<file path="src/rtl/sram_port_arbiter_pkg.sv">
`default_nettype none
// ============================================================================
// Module      : sram_port_arbiter_pkg
// Description : Shared requester indices, FSM state type and helpers for the
//               SRAM port arbiter.
// Revision    : 1.0 - initial release
// ============================================================================
package sram_port_arbiter_pkg;

    localparam logic [1:0] REQ_SLAVE_WR  = 2'd0;
    localparam logic [1:0] REQ_SLAVE_RD  = 2'd1;
    localparam logic [1:0] REQ_MASTER_WR = 2'd2;
    localparam logic [1:0] REQ_MASTER_RD = 2'd3;

    localparam int DATA_W_DEFAULT = 16;

    typedef enum logic [1:0] {
        IDLE      = 2'd0,
        WAIT_HINT = 2'd1,
        RELEASE   = 2'd2
    } arb_state_t;

    function automatic logic [3:0] onehot4(input logic [1:0] idx);
        logic [3:0] v;
        v      = 4'b0000;
        v[idx] = 1'b1;
        return v;
    endfunction

endpackage
`default_nettype wire

</file>
<file path="src/rtl/sram_port_arbiter_rr_pick4.sv">
`default_nettype none
// ============================================================================
// Module      : rr_pick4
// Description : Combinational 4-way round-robin picker; search starts at
//               last+1 and the first eligible index wins.
// Revision    : 1.0 - initial release
// ============================================================================
module rr_pick4 (
    input  logic [3:0] eligible,
    input  logic [1:0] last,
    output logic [1:0] winner,
    output logic       any
);

    logic [1:0] w_idx;

    // Walk offsets from farthest to nearest so the nearest eligible index
    // (starting at last+1) is the final assignment.
    always_comb begin
        winner = 2'd0;
        w_idx  = 2'd0;
        any    = |eligible;
        for (int k = 4; k >= 1; k--) begin
            w_idx = last + 2'(k);
            if (eligible[w_idx]) begin
                winner = w_idx;
            end
        end
    end

endmodule
`default_nettype wire

</file>
<file path="src/rtl/sram_port_arbiter.sv">
`default_nettype none
// ============================================================================
// Module      : sram_port_arbiter
// Description : Round-robin arbiter sharing the single-port SRAM FIFO
//               controller between four SPI requesters, with hint watchdog.
// Revision    : 1.0 - initial release
// ============================================================================
module sram_port_arbiter
    import sram_port_arbiter_pkg::*;
#(
    parameter int DATA_W         = DATA_W_DEFAULT,
    parameter int TIMEOUT_CYCLES = 64
) (
    input  logic              clk,
    input  logic              rst,
    input  logic [3:0]        req,
    input  logic [DATA_W-1:0] wdata_slave,
    input  logic [DATA_W-1:0] wdata_master,
    input  logic              fifo_i_full,
    input  logic              fifo_i_empty,
    input  logic              fifo_o_full,
    input  logic              fifo_o_empty,
    output logic [3:0]        sram_cmd,
    output logic [DATA_W-1:0] sram_wdata,
    input  logic              sram_hint,
    input  logic [DATA_W-1:0] sram_rdata,
    output logic [3:0]        done,
    output logic [DATA_W-1:0] rdata,
    output logic              busy,
    output logic              timeout_err,
    input  logic              err_clr
);

    localparam int               CNT_W       = $clog2(TIMEOUT_CYCLES + 1);
    localparam logic [CNT_W-1:0] c_cnt_max   = CNT_W'(TIMEOUT_CYCLES);
    localparam logic [CNT_W-1:0] c_cnt_last  = CNT_W'(TIMEOUT_CYCLES - 1);

    arb_state_t        r_state;
    arb_state_t        w_state_next;
    logic [1:0]        r_last;
    logic [1:0]        r_idx;
    logic [3:0]        r_cmd;
    logic [DATA_W-1:0] r_wdata;
    logic [3:0]        r_done;
    logic [DATA_W-1:0] r_rdata;
    logic              r_timeout_err;
    logic [CNT_W-1:0]  r_cnt;

    logic [3:0]        w_eligible;
    logic [1:0]        w_winner;
    logic              w_any;
    logic              w_issue;
    logic              w_complete;
    logic              w_abort;

    assign w_eligible[REQ_SLAVE_WR]  = req[REQ_SLAVE_WR]  & ~fifo_i_full;
    assign w_eligible[REQ_SLAVE_RD]  = req[REQ_SLAVE_RD]  & ~fifo_o_empty;
    assign w_eligible[REQ_MASTER_WR] = req[REQ_MASTER_WR] & ~fifo_o_full;
    assign w_eligible[REQ_MASTER_RD] = req[REQ_MASTER_RD] & ~fifo_i_empty;

    rr_pick4 u_pick (
        .eligible (w_eligible),
        .last     (r_last),
        .winner   (w_winner),
        .any      (w_any)
    );

    always_ff @(posedge clk or posedge rst) begin
        if (rst) begin
            r_state <= IDLE;
        end else begin
            r_state <= w_state_next;
        end
    end

    // Hint takes precedence over a coincident watchdog expiry.
    always_comb begin
        w_state_next = r_state;
        w_issue      = 1'b0;
        w_complete   = 1'b0;
        w_abort      = 1'b0;
        case (r_state)
            IDLE: begin
                if (w_any) begin
                    w_issue      = 1'b1;
                    w_state_next = WAIT_HINT;
                end
            end
            WAIT_HINT: begin
                if (sram_hint) begin
                    w_complete   = 1'b1;
                    w_state_next = RELEASE;
                end else if (r_cnt == c_cnt_last) begin
                    w_abort      = 1'b1;
                    w_state_next = RELEASE;
                end
            end
            RELEASE: begin
                if (!sram_hint) begin
                    w_state_next = IDLE;
                end
            end
            default: begin
                w_state_next = IDLE;
            end
        endcase
    end

    always_ff @(posedge clk or posedge rst) begin
        if (rst) begin
            r_last        <= REQ_MASTER_RD;
            r_idx         <= 2'd0;
            r_cmd         <= 4'b0000;
            r_wdata       <= '0;
            r_done        <= 4'b0000;
            r_rdata       <= '0;
            r_timeout_err <= 1'b0;
            r_cnt         <= '0;
        end else begin
            r_done <= 4'b0000;

            if (w_issue) begin
                r_idx  <= w_winner;
                r_last <= w_winner;
                r_cmd  <= onehot4(w_winner);
                r_cnt  <= '0;
                if (w_winner == REQ_SLAVE_WR) begin
                    r_wdata <= wdata_slave;
                end else if (w_winner == REQ_MASTER_WR) begin
                    r_wdata <= wdata_master;
                end
            end else if (r_state == WAIT_HINT && r_cnt != c_cnt_max) begin
                r_cnt <= r_cnt + 1'b1;
            end

            if (w_complete) begin
                r_cmd  <= 4'b0000;
                r_done <= onehot4(r_idx);
                if (r_idx[0]) begin
                    r_rdata <= sram_rdata;
                end
            end

            if (w_abort) begin
                r_cmd <= 4'b0000;
            end

            if (w_abort) begin
                r_timeout_err <= 1'b1;
            end else if (err_clr) begin
                r_timeout_err <= 1'b0;
            end
        end
    end

    assign sram_cmd    = r_cmd;
    assign sram_wdata  = r_wdata;
    assign done        = r_done;
    assign rdata       = r_rdata;
    assign busy        = (r_state != IDLE);
    assign timeout_err = r_timeout_err;

endmodule
`default_nettype wire
</file>
<file path="config.mk">
export PLATFORM = ihp-sg13g2
export DESIGN_NAME = sram_port_arbiter
export DESIGN_NICKNAME = d
export VERILOG_FILES = /design/src/rtl/sram_port_arbiter_pkg.sv /design/src/rtl/sram_port_arbiter_rr_pick4.sv /design/src/rtl/sram_port_arbiter.sv
export SDC_FILE = /design/constraint.sdc
export NUM_CORES = 1
export LEC_CHECK = 0
export BUFFER_PORTS_ARGS = -buffer_cell sg13g2_buf_2
export CAP_MARGIN = 15
export CELL_PAD_IN_SITES_DETAIL_PLACEMENT = 1
export CELL_PAD_IN_SITES_GLOBAL_PLACEMENT = 1
export CORE_ASPECT_RATIO = 0.5
export CORE_UTILIZATION = 40
export CTS_CLUSTER_SIZE = 6
export DETAILED_ROUTE_END_ITERATION = 6
export PLACE_DENSITY_LB_ADDON = 0.1
export SLEW_MARGIN = 20
export SYNTH_ARGS = -nofsm -noshare
export SYNTH_HDL_FRONTEND = slang
export SYNTH_HIERARCHICAL = 1
export SYNTH_SLANG_ARGS = --single-unit
</file>
<file path="constraint.sdc">
create_clock -name clk -period 3 [get_ports clk]
set_input_delay 0.3 -clock clk [delete_from_list [all_inputs] [get_ports clk]]
set_output_delay 0.3 -clock clk [all_outputs]
set_load 0.01 [all_outputs]
</file>
==> flow_summary.toml, run 1 <==
[run_status]
outcome = "finished, final reports clean"

[clock_network]
cts_inserted_buffers = 9
clk_pin_slew_ns = 0.03
cts_sinks = 54
clock_latency_ns = 0.18
cts-resized-gates = 0
root_buffer = "buf_8"
htree_levels = 3
tritoncts = "built"
ctsLongestPathBuffers = 2
post-cts-setup-buffers = 0
ctsHoldBuffers = 0

[floorplanning]
die-height_um = 110
core_area_um2 = 10800
design.die.area_um2 = 20500
die_width_um = 186
row_count = 19
nWellTaps = 0
io_pins = 102
start_util_pct = 42.2

[power]
cellPowerDensity_nw_per_um2 = 465
ir_worst_vdd_mv = 2.83
p_leak_nw = 328

[timing]
worstMarginPinSlew_ns = 0.283
period_share_pct = 60.1
fin_tns_setup_ns = 0
fmax_mhz = 555
hold_violations = 0
skew_ns = 0.00432
maxSlewViolCount = 0
drv_fanout = 0
rsz0062_at_grt = "no"
setup_ws_ns = 1.20
setup_viol = 0
fin_crit_ns = 1.80
slew_headroom_pct = 88.7

[grt]
grt_use_total_pct = 5.97
grt-ovfl-total = 0
grt_pass1_wl_um = 13700
grt_max_degree = 9
antenna_found_initial = 0
grt_pass1_vias = 2084

[synthesis]
synth_common_cells = "dfrbpq_1 (54), mux2_1 (51), nand2_1 (14), inv_1 (12), a21oi_1 (10)"
synth_top_area_share_pct = 58.1
synth_flop_cell = "dfrbpq_1"
ys_types = 27
synth_fp_nets = 266
syn_avg_cell_area_um2 = 22.1
syn_inst = 206
ys_ff_latch = 54
synth_top_cell_by_area = "dfrbpq_1"
yosysWarnings = 4
yosysSeqAreaShare_pct = 58.1
synth_most_common_cell = "dfrbpq_1"
netlist_area_um2 = 4550
synthTopCellsByArea = "dfrbpq_1 (58%), mux2_1 (20%), nand2_1 (2.2%)"

[layout]
multiInputGateArea_um2 = 1720
drive_above_1_share_pct = 35.7
design_area_um2 = 5690
final_cells = 328
area_delta_synth_final_pct = 25.0
fin_util_pct = 52.7
antennaDiodeCount = 0
final_nets = 388
nFillCells = 695
seq_area_um2 = 2650

[place]
dp_slack_ns = 1.03
dp_hpwl_um = 7430
gp_congestion = 0.565
place_area_um2 = 5460
numPortBuffers = 101
dp_cells = 317

[routing]
wl_metal3_um = 4380
drc = 0
vias_per_cell = 5.51
num_vias = 1808
drt-metal2-wl_um = 4590
post_drt_wl_per_cell_um = 27.4
drtIter0Drc = 82
wl_metal4_um = 24
first_pass_iters = 4
ant_nets = 0
dr.max_layer_used = "Metal4"
routed_wl_um = 8990

[worst_setup_path]
worstPathArrival_ns = 1.86
startpoint_type = "input pin"
crit_path_end_kind = "register"
worstPathCellList = "buf_2, nor2b_1, nor2b_1, a21oi_1, o21ai_1, nand2b_2, buf_1, buf_1, mux2_1"
max_stage_delay_ns = 0.26
worst-path-buf-inv = 3
cp_slowest_cell = "o21ai_1"
required_ns = 3.06
path_class = "input pin to register"
cp_top_family = "simple AND/OR/NAND/NOR gates"
crit_fanout = 8

[job]
maxCapViolCount = 0

[hold_path]
hp-class = "register to register"
[cell usage in the layout, fill, tap and decap left out, drive strengths merged, types with 4 or more instances in the layout]
cell,count
a21oi,11
nand2,14
nor2,8
dfrbpq,54
mux2,51
nand2b,7
nor2b,8
o21ai,9
nand3,4
inv,14
buf,126
[worst register-to-register path, stage by stage (launching register included)]
cell and delay, ns:
dfrbpq_1 0.18, inv_1 0.09, mux2_1 0.18, a22oi_1 0.09, o21ai_1 0.16, nor2_2 0.21, buf_1 0.21, buf_1 0.22
mux2_1 0.20, mux2_1 0.11
[report_power, final]
part / total (mW) / switching, mW / internal [mW]
combinational: 0.756 / 0.333 / 0.423
clock: 0.391 / 0.168 / 0.223
sequential: 1.50 / 0.111 / 1.39
[state kept, by name, summed over array words and instances (netlist names)]
signal,count
r_idx,2
timeout_err,1
r_cnt,7
sram_cmd,4
r_state,2
r_last,2
rdata,16
done,4
sram_wdata,16
[routing by layer]
metal | track usage (%) | vias up
Metal1 | - | 1003
Metal2 | 13.9 | 799
Metal3 | 10.3 | 6
Metal4 | 0 | 0
Metal5 | 0 | -
[worst paths after layout]
kind                                       start                   endpoint  slack, ns  depth (start not counted)
max                                       req[3]  sram_wdata[3]$_DFFE_PP0P_       1.20                          9
min                         r_idx[1]$_DFFE_PP0P_          done[0]$_DFF_PP0_       0.28                          1
max reg2reg                r_last[1]$_DFFE_PP1P_  sram_wdata[9]$_DFFE_PP0P_       1.23                          9
min reg2reg                 r_idx[1]$_DFFE_PP0P_          done[0]$_DFF_PP0_       0.28                          1
max in group asynchronous                    rst       rdata[4]$_DFFE_PP0P_       1.84                          5
min in group asynchronous                    rst       r_idx[0]$_DFFE_PP0P_       0.45                          2
[area by class of cell]
class / instances / area share [%]
timing repair buffer: 117 / 18.1
clock buffer: 9 / 3.73
clock inverter: 2 / 0.191
multi-input combinational: 134 / 30.3
sequential: 54 / 46.5
inverter: 12 / 1.15
[cells by family (layout without fill, tap and decap cells)]
logic type | after synthesis | in the layout | synth area share [%]
AND/OR/NAND/NOR | 57 | 57 | 11.7
flip-flops | 54 | 54 | 58.1
multiplexers | 51 | 51 | 20.3
AO/OA/AOI/OAI | 23 | 23 | 4.82
buffers and inverters | 18 | 140 | 4.03
XOR/XNOR | 3 | 3 | 0.957
[stage by stage]
stage	hold slack, ns	power (mW)
5_1_grt	0.299	2.79
4_1_cts	0.288	2.68
2_1_floorplan	0.252	1.98
3_5_place_dp	0.277	2.28
6_report	0.281	2.65
3_3_place_gp	0.276	2.26
Note: power is estimated with default switching activity, not from simulation.
==> run 2: changes to the inputs <==
--- a/config.mk
+++ b/config.mk
@@ -5,12 +5,13 @@
 export SDC_FILE = /design/constraint.sdc
 export NUM_CORES = 1
 export LEC_CHECK = 0
+export ABC_AREA = 1
 export BUFFER_PORTS_ARGS = -buffer_cell sg13g2_buf_2
 export CAP_MARGIN = 15
 export CELL_PAD_IN_SITES_DETAIL_PLACEMENT = 1
 export CELL_PAD_IN_SITES_GLOBAL_PLACEMENT = 1
 export CORE_ASPECT_RATIO = 0.5
-export CORE_UTILIZATION = 40
+export CORE_UTILIZATION = 39
 export CTS_CLUSTER_SIZE = 6
 export DETAILED_ROUTE_END_ITERATION = 6
 export PLACE_DENSITY_LB_ADDON = 0.1
==> constraint.sdc (replaced) <==
create_clock -name clk -period 1.7 [get_ports clk]
set_input_delay 0.17 -clock clk [delete_from_list [all_inputs] [get_ports clk]]
set_output_delay 0.17 -clock clk [all_outputs]
set_load 0.01 [all_outputs]
==> run 2 against run 1 <==
Against the previous run:
- count of clock-buffer cells in the layout stayed put
- non-clock buffer count is 10 higher
- first-iteration DRC count is 6.1% higher
- clock skew is 0.0018 ns lower
- cell count is 23% higher
- critical endpoint is now sram_wdata[13]$_DFFE_PP0P_
- largest power group unchanged
==> flow_summary.toml, run 2 <==
[run_status]
outcome = "finished, final reports clean"

[clock_network]
clk_pin_slew_ns = 0.03
clock_latency_ns = 0.17
ctsLongestPathBuffers = 2
tritoncts = "built"
post-cts-setup-buffers = 0
cts_inserted_buffers = 9
ctsHoldBuffers = 0
htree_levels = 3
root_buffer = "buf_8"
cts_sinks = 54

[place]
gp_congestion = 0.583
numPortBuffers = 101
dp_cells = 392
dp_hpwl_um = 8700

[power]
p_leak_nw = 364
cellPowerDensity_nw_per_um2 = 853
ir_worst_vdd_mv = 13.0

[floorplanning]
nWellTaps = 0
core_area_um2 = 11800
start_util_pct = 40.3
die_width_um = 191
die-height_um = 113
row_count = 20
design.die.area_um2 = 21500
io_pins = 102

[layout]
seq_area_um2 = 2650
mostFrequentLayoutCells = "buf_2 (107), dfrbpq_1 (54), nor2_1 (33), nand2_1 (32), a21oi_1 (26)"
drive_above_1_share_pct = 32.8
area_delta_synth_final_pct = 25.5
mostFrequentLayoutCell = "buf_2"
nFillCells = 804
multiInputGateArea_um2 = 1820
final_nets = 463
antennaDiodeCount = 0
final_cells = 403

[worst_setup_path]
required_ns = 1.75
crit_path_end_kind = "register"
rrSetupSlack_ns = 0.21
path_depth = 15
crit_fanout = 8
r2r-start = "r_last[0]$_DFFE_PP1P_"
rr_worst_depth = 15
worstPathCellList = "inv_2, inv_4, nand2_2, nand2_1, and2_1, nor2_2, nand2_1, nand2_1, nand2_2, nor2_2, buf_8, buf_1, nand2b_1, o21ai_1, a21oi_1"
cp_slowest_cell = "dfrbpq_1"
worstPathArrival_ns = 1.54
r2r_end = "sram_wdata[13]$_DFFE_PP0P_"
cp_top_family = "simple AND/OR/NAND/NOR gates"
startpoint_type = "register"
path_class = "register to register"
startpoint = "r_last[0]$_DFFE_PP1P_"
crit_top_cell = "nand2_1"
crit_end = "sram_wdata[13]$_DFFE_PP0P_"
max_stage_delay_ns = 0.18
worst-path-buf-inv = 4

[grt]
grt_max_degree = 9
grt_use_total_pct = 6.66
grt_pass1_wl_um = 16300
antenna_found_initial = 0
grt-ovfl-total = 0
grt_pass1_vias = 2515

[synthesis]
synthTopCellsByArea = "dfrbpq_1 (56%), mux2_1 (6.1%), nand2_1 (5.1%)"
netlist_area_um2 = 4730
syn_avg_cell_area_um2 = 17.2
synth_fp_nets = 336
post_synth_mux_area_share_pct = 6.13
synth_common_cells = "dfrbpq_1 (54), nand2_1 (33), nor2_1 (33), a21oi_1 (26), o21ai_1 (19)"
syn_inst = 276
synth_flop_cell = "dfrbpq_1"
synth_top_area_share_pct = 55.9
synth_xor_area_share_pct = 0.920
synth-compound-area-share_pct = 9.70
ys_types = 23
synth_most_common_cell = "dfrbpq_1"
synth_comb_area_leader = "simple AND/OR/NAND/NOR gates"
yosysWarnings = 4
synth-simple-area-share_pct = 21.5
ys_ff_latch = 54
synth_top_cell_by_area = "dfrbpq_1"
yosysSeqAreaShare_pct = 55.9

[timing]
worstMarginPinSlew_ns = 0.348
hold_slack_ns = 0.142
fmax_mhz = 672
hold_violations = 0
slew_headroom_pct = 86.1
drv_fanout = 0
rsz0062_at_grt = "no"
setup_viol = 0
skew_ns = 0.00251
fin_crit_ns = 1.49
fin_tns_setup_ns = 0
period_share_pct = 87.5
maxSlewViolCount = 0

[routing]
ant_nets = 0
num_vias = 2197
drtIter0Drc = 87
first_pass_iters = 5
routed_wl_um = 10500
drc = 0
vias_per_cell = 5.45
post_drt_wl_per_cell_um = 26.0

[hold_path]
holdCritStartpoint = "err_clr"
hp-class = "input pin to register"

[job]
maxCapViolCount = 0
[run 2: worst min path at each step]
| stage | end | slack (ns) | depth (start not counted) |
|---|---|---|---|
| after global placement | done[1]$_DFF_PP0_ | 0.25 | 1 |
| after floorplan | timeout_err$_DFFE_PP0P_ | 0.24 | 1 |
| final | timeout_err$_DFFE_PP0P_ | 0.14 | 2 |
| after global routing | timeout_err$_DFFE_PP0P_ | 0.13 | 2 |
| after detailed placement | done[1]$_DFF_PP0_ | 0.26 | 1 |
| after CTS | timeout_err$_DFFE_PP0P_ | 0.14 | 2 |
[run 2: stage by stage]
| stage | instance area, um2 | worst slack [ns] | power, mW | util (%) |
|---|---|---|---|---|
| floorplan | 4730 | 0.340 | 3.70 | - |
| global placement | 5710 | 0.166 | 4.34 | 48.5 |
| detailed placement | 5710 | 0.0298 | 4.42 | 48.5 |
| CTS | 5930 | 0.0216 | 5.13 | 50.4 |
| global route | 5940 | 0.0356 | 5.41 | 50.5 |
| finish | 5940 | 0.212 | 5.07 | 50.5 |
[run 2: cells by family (layout without fill, tap and decap cells)]
kind of cell	count (synthesis)	in the layout
AO/OA/AOI/OAI	49	49
AND/OR/NAND/NOR	123	123
buffers and inverters	31	158
multiplexers	16	16
XOR/XNOR	3	3
flip-flops	54	54
[run 2: per-layer routing]
| layer | vias to the layer above | wire (um) | GRT usage [%] | part of all wire, % |
|---|---|---|---|---|
| Metal1 | 1206 | - | - | - |
| Metal2 | 977 | 5630 | 16.3 | 54 |
| Metal3 | 14 | 4780 | 11.0 | 46 |
| Metal4 | 0 | 71 | 0 | 0.68 |
| Metal5 | - | 0 | 0 | 0 |
[run 2: final cells by class]
cell class / instances / area share (%)
clock buffers: 9 / 3.57
clock inverters: 2 / 0.183
inverters: 20 / 2.05
multi-input cells: 191 / 30.6
flip-flops and latches: 54 / 44.5
repair buffers: 127 / 19.1
[run 2: timing repair]
| action | CTS | global route |
|---|---|---|
| resized for setup | 0 | 4 |
| endpoints found under the setup margin | 0 | 16 |
| endpoints found under the hold margin | 0 | 0 |
[run 2: power by group]
part | total, mW | switching (mW) | internal, mW
logic | 1.78 | 0.987 | 0.794
clock network | 0.689 | 0.295 | 0.393
registers | 2.60 | 0.173 | 2.43
==> run 3: changes to the inputs <==
--- a/config.mk
+++ b/config.mk
@@ -5,16 +5,17 @@
 export SDC_FILE = /design/constraint.sdc
 export NUM_CORES = 1
 export LEC_CHECK = 0
-export ABC_AREA = 1
+export ABC_AREA = 0
 export BUFFER_PORTS_ARGS = -buffer_cell sg13g2_buf_2
 export CAP_MARGIN = 15
 export CELL_PAD_IN_SITES_DETAIL_PLACEMENT = 1
 export CELL_PAD_IN_SITES_GLOBAL_PLACEMENT = 1
 export CORE_ASPECT_RATIO = 0.5
-export CORE_UTILIZATION = 39
+export CORE_UTILIZATION = 40
 export CTS_CLUSTER_SIZE = 6
 export DETAILED_ROUTE_END_ITERATION = 6
-export PLACE_DENSITY_LB_ADDON = 0.1
+export GPL_ROUTABILITY_DRIVEN = 0
+export PLACE_DENSITY = 0.83
 export SLEW_MARGIN = 20
 export SYNTH_ARGS = -nofsm -noshare
 export SYNTH_HDL_FRONTEND = slang
==> run 3 against run 2 <==
Against the previous run:
- design area decreased by 3.7%
- sequential cell count unchanged
- die area decreased by 4.7%
- sequential power increased by 2%
- maximum frequency increased by 2.0%
- critical path depth decreased by 7
- setup slack improved by 0.029 ns
- clock skew increased by 0.00074 ns
- power decreased by 7.0%
- wire length decreased by 4.8%
- critical endpoint is now sram_wdata[9]$_DFFE_PP0P_
==> flow_summary.toml, run 3 (same netlist as run 1, synthesis figures left out) <==
[run_status]
outcome = "finished, final reports clean"

[routing]
post_drt_wl_per_cell_um = 30.0
wl_metal3_um = 3630
num_vias = 1904
drt-metal2-wl_um = 6250
ant_nets = 0
routed_wl_um = 9980
drc = 0
vias_per_cell = 5.73
drtIter0Drc = 107
first_pass_iters = 4
wl_metal4_um = 86

[timing]
slew_headroom_pct = 89.9
fin_tns_setup_ns = 0
skew_ns = 0.00324
drv_fanout = 0
worstMarginPinSlew_ns = 0.253
maxSlewViolCount = 0
hold_violations = 0
fmax_mhz = 685
rsz0062_at_grt = "no"
setup_viol = 0
period_share_pct = 85.8
fin_crit_ns = 1.46

[floorplanning]
core_area_um2 = 10800
design.die.area_um2 = 20500
nWellTaps = 0
die_width_um = 186
start_util_pct = 42.2
row_count = 19
die-height_um = 110
io_pins = 102

[clock_network]
ctsLongestPathBuffers = 2
clk_pin_slew_ns = 0.03
htree_levels = 3
cts-resized-gates = 0
tritoncts = "built"
ctsHoldBuffers = 0
post-cts-setup-buffers = 0
cts_sinks = 54
root_buffer = "buf_8"
cts_inserted_buffers = 9
clock_latency_ns = 0.17

[worst_setup_path]
path_class = "register to register"
r2r-start = "r_last[1]$_DFFE_PP1P_"
startpoint_type = "register"
rr_worst_depth = 8
crit_fanout = 8
required_ns = 1.75
worstPathArrival_ns = 1.51
crit_path_end_kind = "register"
r2r_end = "sram_wdata[9]$_DFFE_PP0P_"
rrSetupSlack_ns = 0.24

[layout]
nFillCells = 693
area_delta_synth_final_pct = 25.7
antennaDiodeCount = 0
mostFrequentLayoutCell = "buf_2"
seq_area_um2 = 2650
mostFrequentLayoutCells = "buf_2 (102), dfrbpq_1 (54), mux2_1 (51), buf_1 (19)"
final_cells = 332
fin_util_pct = 53.0
drive_above_1_share_pct = 35.5
multiInputGateArea_um2 = 1720
final_nets = 392

[hold_path]
holdCritStartpoint = "err_clr"
hold_path_end = "timeout_err$_DFFE_PP0P_"
hp-class = "input pin to register"
min_path_cells = 3

[place]
dp_hpwl_um = 8210
dp_cells = 321
numPortBuffers = 101

[power]
p_seq_share_pct = 56.3
cellPowerDensity_nw_per_um2 = 824
combPwrFrac_pct = 29.1
switching_share_pct = 23.7
finalPower_mw = 4.71
p_sw_mw = 1.12
clockPowerShare_pct = 14.6
ir_worst_vdd_mv = 4.08
p_leak_nw = 324
p_int_mw = 3.60

[grt]
grt_pass1_vias = 2128
grt_use_total_pct = 6.53
antenna_found_initial = 0
grt_max_degree = 9
grt_pass1_wl_um = 15000
grt-ovfl-total = 0

[job]
maxCapViolCount = 0
run 3: how the worst max path moves through the flow:
stage	startpoint	to	cells past startpoint	slack, ns
after floorplan	r_last[1]$_DFFE_PP1P_	sram_wdata[0]$_DFFE_PP0P_	8	0.37
after global placement	req[3]	sram_wdata[9]$_DFFE_PP0P_	9	0.29
after detailed placement	req[3]	sram_wdata[13]$_DFFE_PP0P_	9	0.20
after CTS	r_last[1]$_DFFE_PP1P_	sram_wdata[9]$_DFFE_PP0P_	8	0.25
after global routing	r_last[1]$_DFFE_PP1P_	sram_wdata[9]$_DFFE_PP0P_	8	0.13
final	r_last[1]$_DFFE_PP1P_	sram_wdata[9]$_DFFE_PP0P_	8	0.24
run 3: area by class of cell:
class                           count  share of cell area, %
Multi-Input combinational cell    134                   30.1
Sequential cell                    54                   46.3
Clock inverter                      2                  0.190
Timing Repair Buffer              121                   18.6
Clock buffer                        9                   3.71
Inverter                           12                   1.14
run 3: worst max-delay path: stages (launching register included):
cell and delay, ns:
dfrbpq_1 0.18, inv_1 0.09, mux2_1 0.19, a22oi_1 0.09, o21ai_1 0.11, nor2_2 0.10, buf_1 0.25, mux2_1 0.23
mux2_1 0.11
run 3: through the flow:
step	setup slack [ns]	cell area (um2)	hold WS [ns]
2_1_floorplan	0.366	4550	0.252
3_3_place_gp	0.294	5500	0.266
3_5_place_dp	0.202	5500	0.268
4_1_cts	0.252	5720	0.177
5_1_grt	0.132	5720	0.175
6_report	0.241	5720	0.189
run 3: power by group through the flow:
| stage | clock network [mW] | registers [mW] | logic [mW] |
|---|---|---|---|
| 2_1_floorplan | 0 | 2.71 | 0.787 |
| 4_1_cts | 0.707 | 2.67 | 1.39 |
| 6_report | 0.689 | 2.66 | 1.37 |
| 5_1_grt | 0.749 | 2.70 | 1.51 |
| 3_5_place_dp | 0 | 2.68 | 1.39 |
| 3_3_place_gp | 0 | 2.66 | 1.33 |
run 3: per-layer routing:
metal / GRT usage (%) / vias to the layer above / share of wire [%]
Metal5: 0 / - / 0.070
Metal4: 0 / 4 / 0.86
Metal3: 8.72 / 13 / 36
Metal2: 18.5 / 875 / 63
Metal1: - / 1012 / -
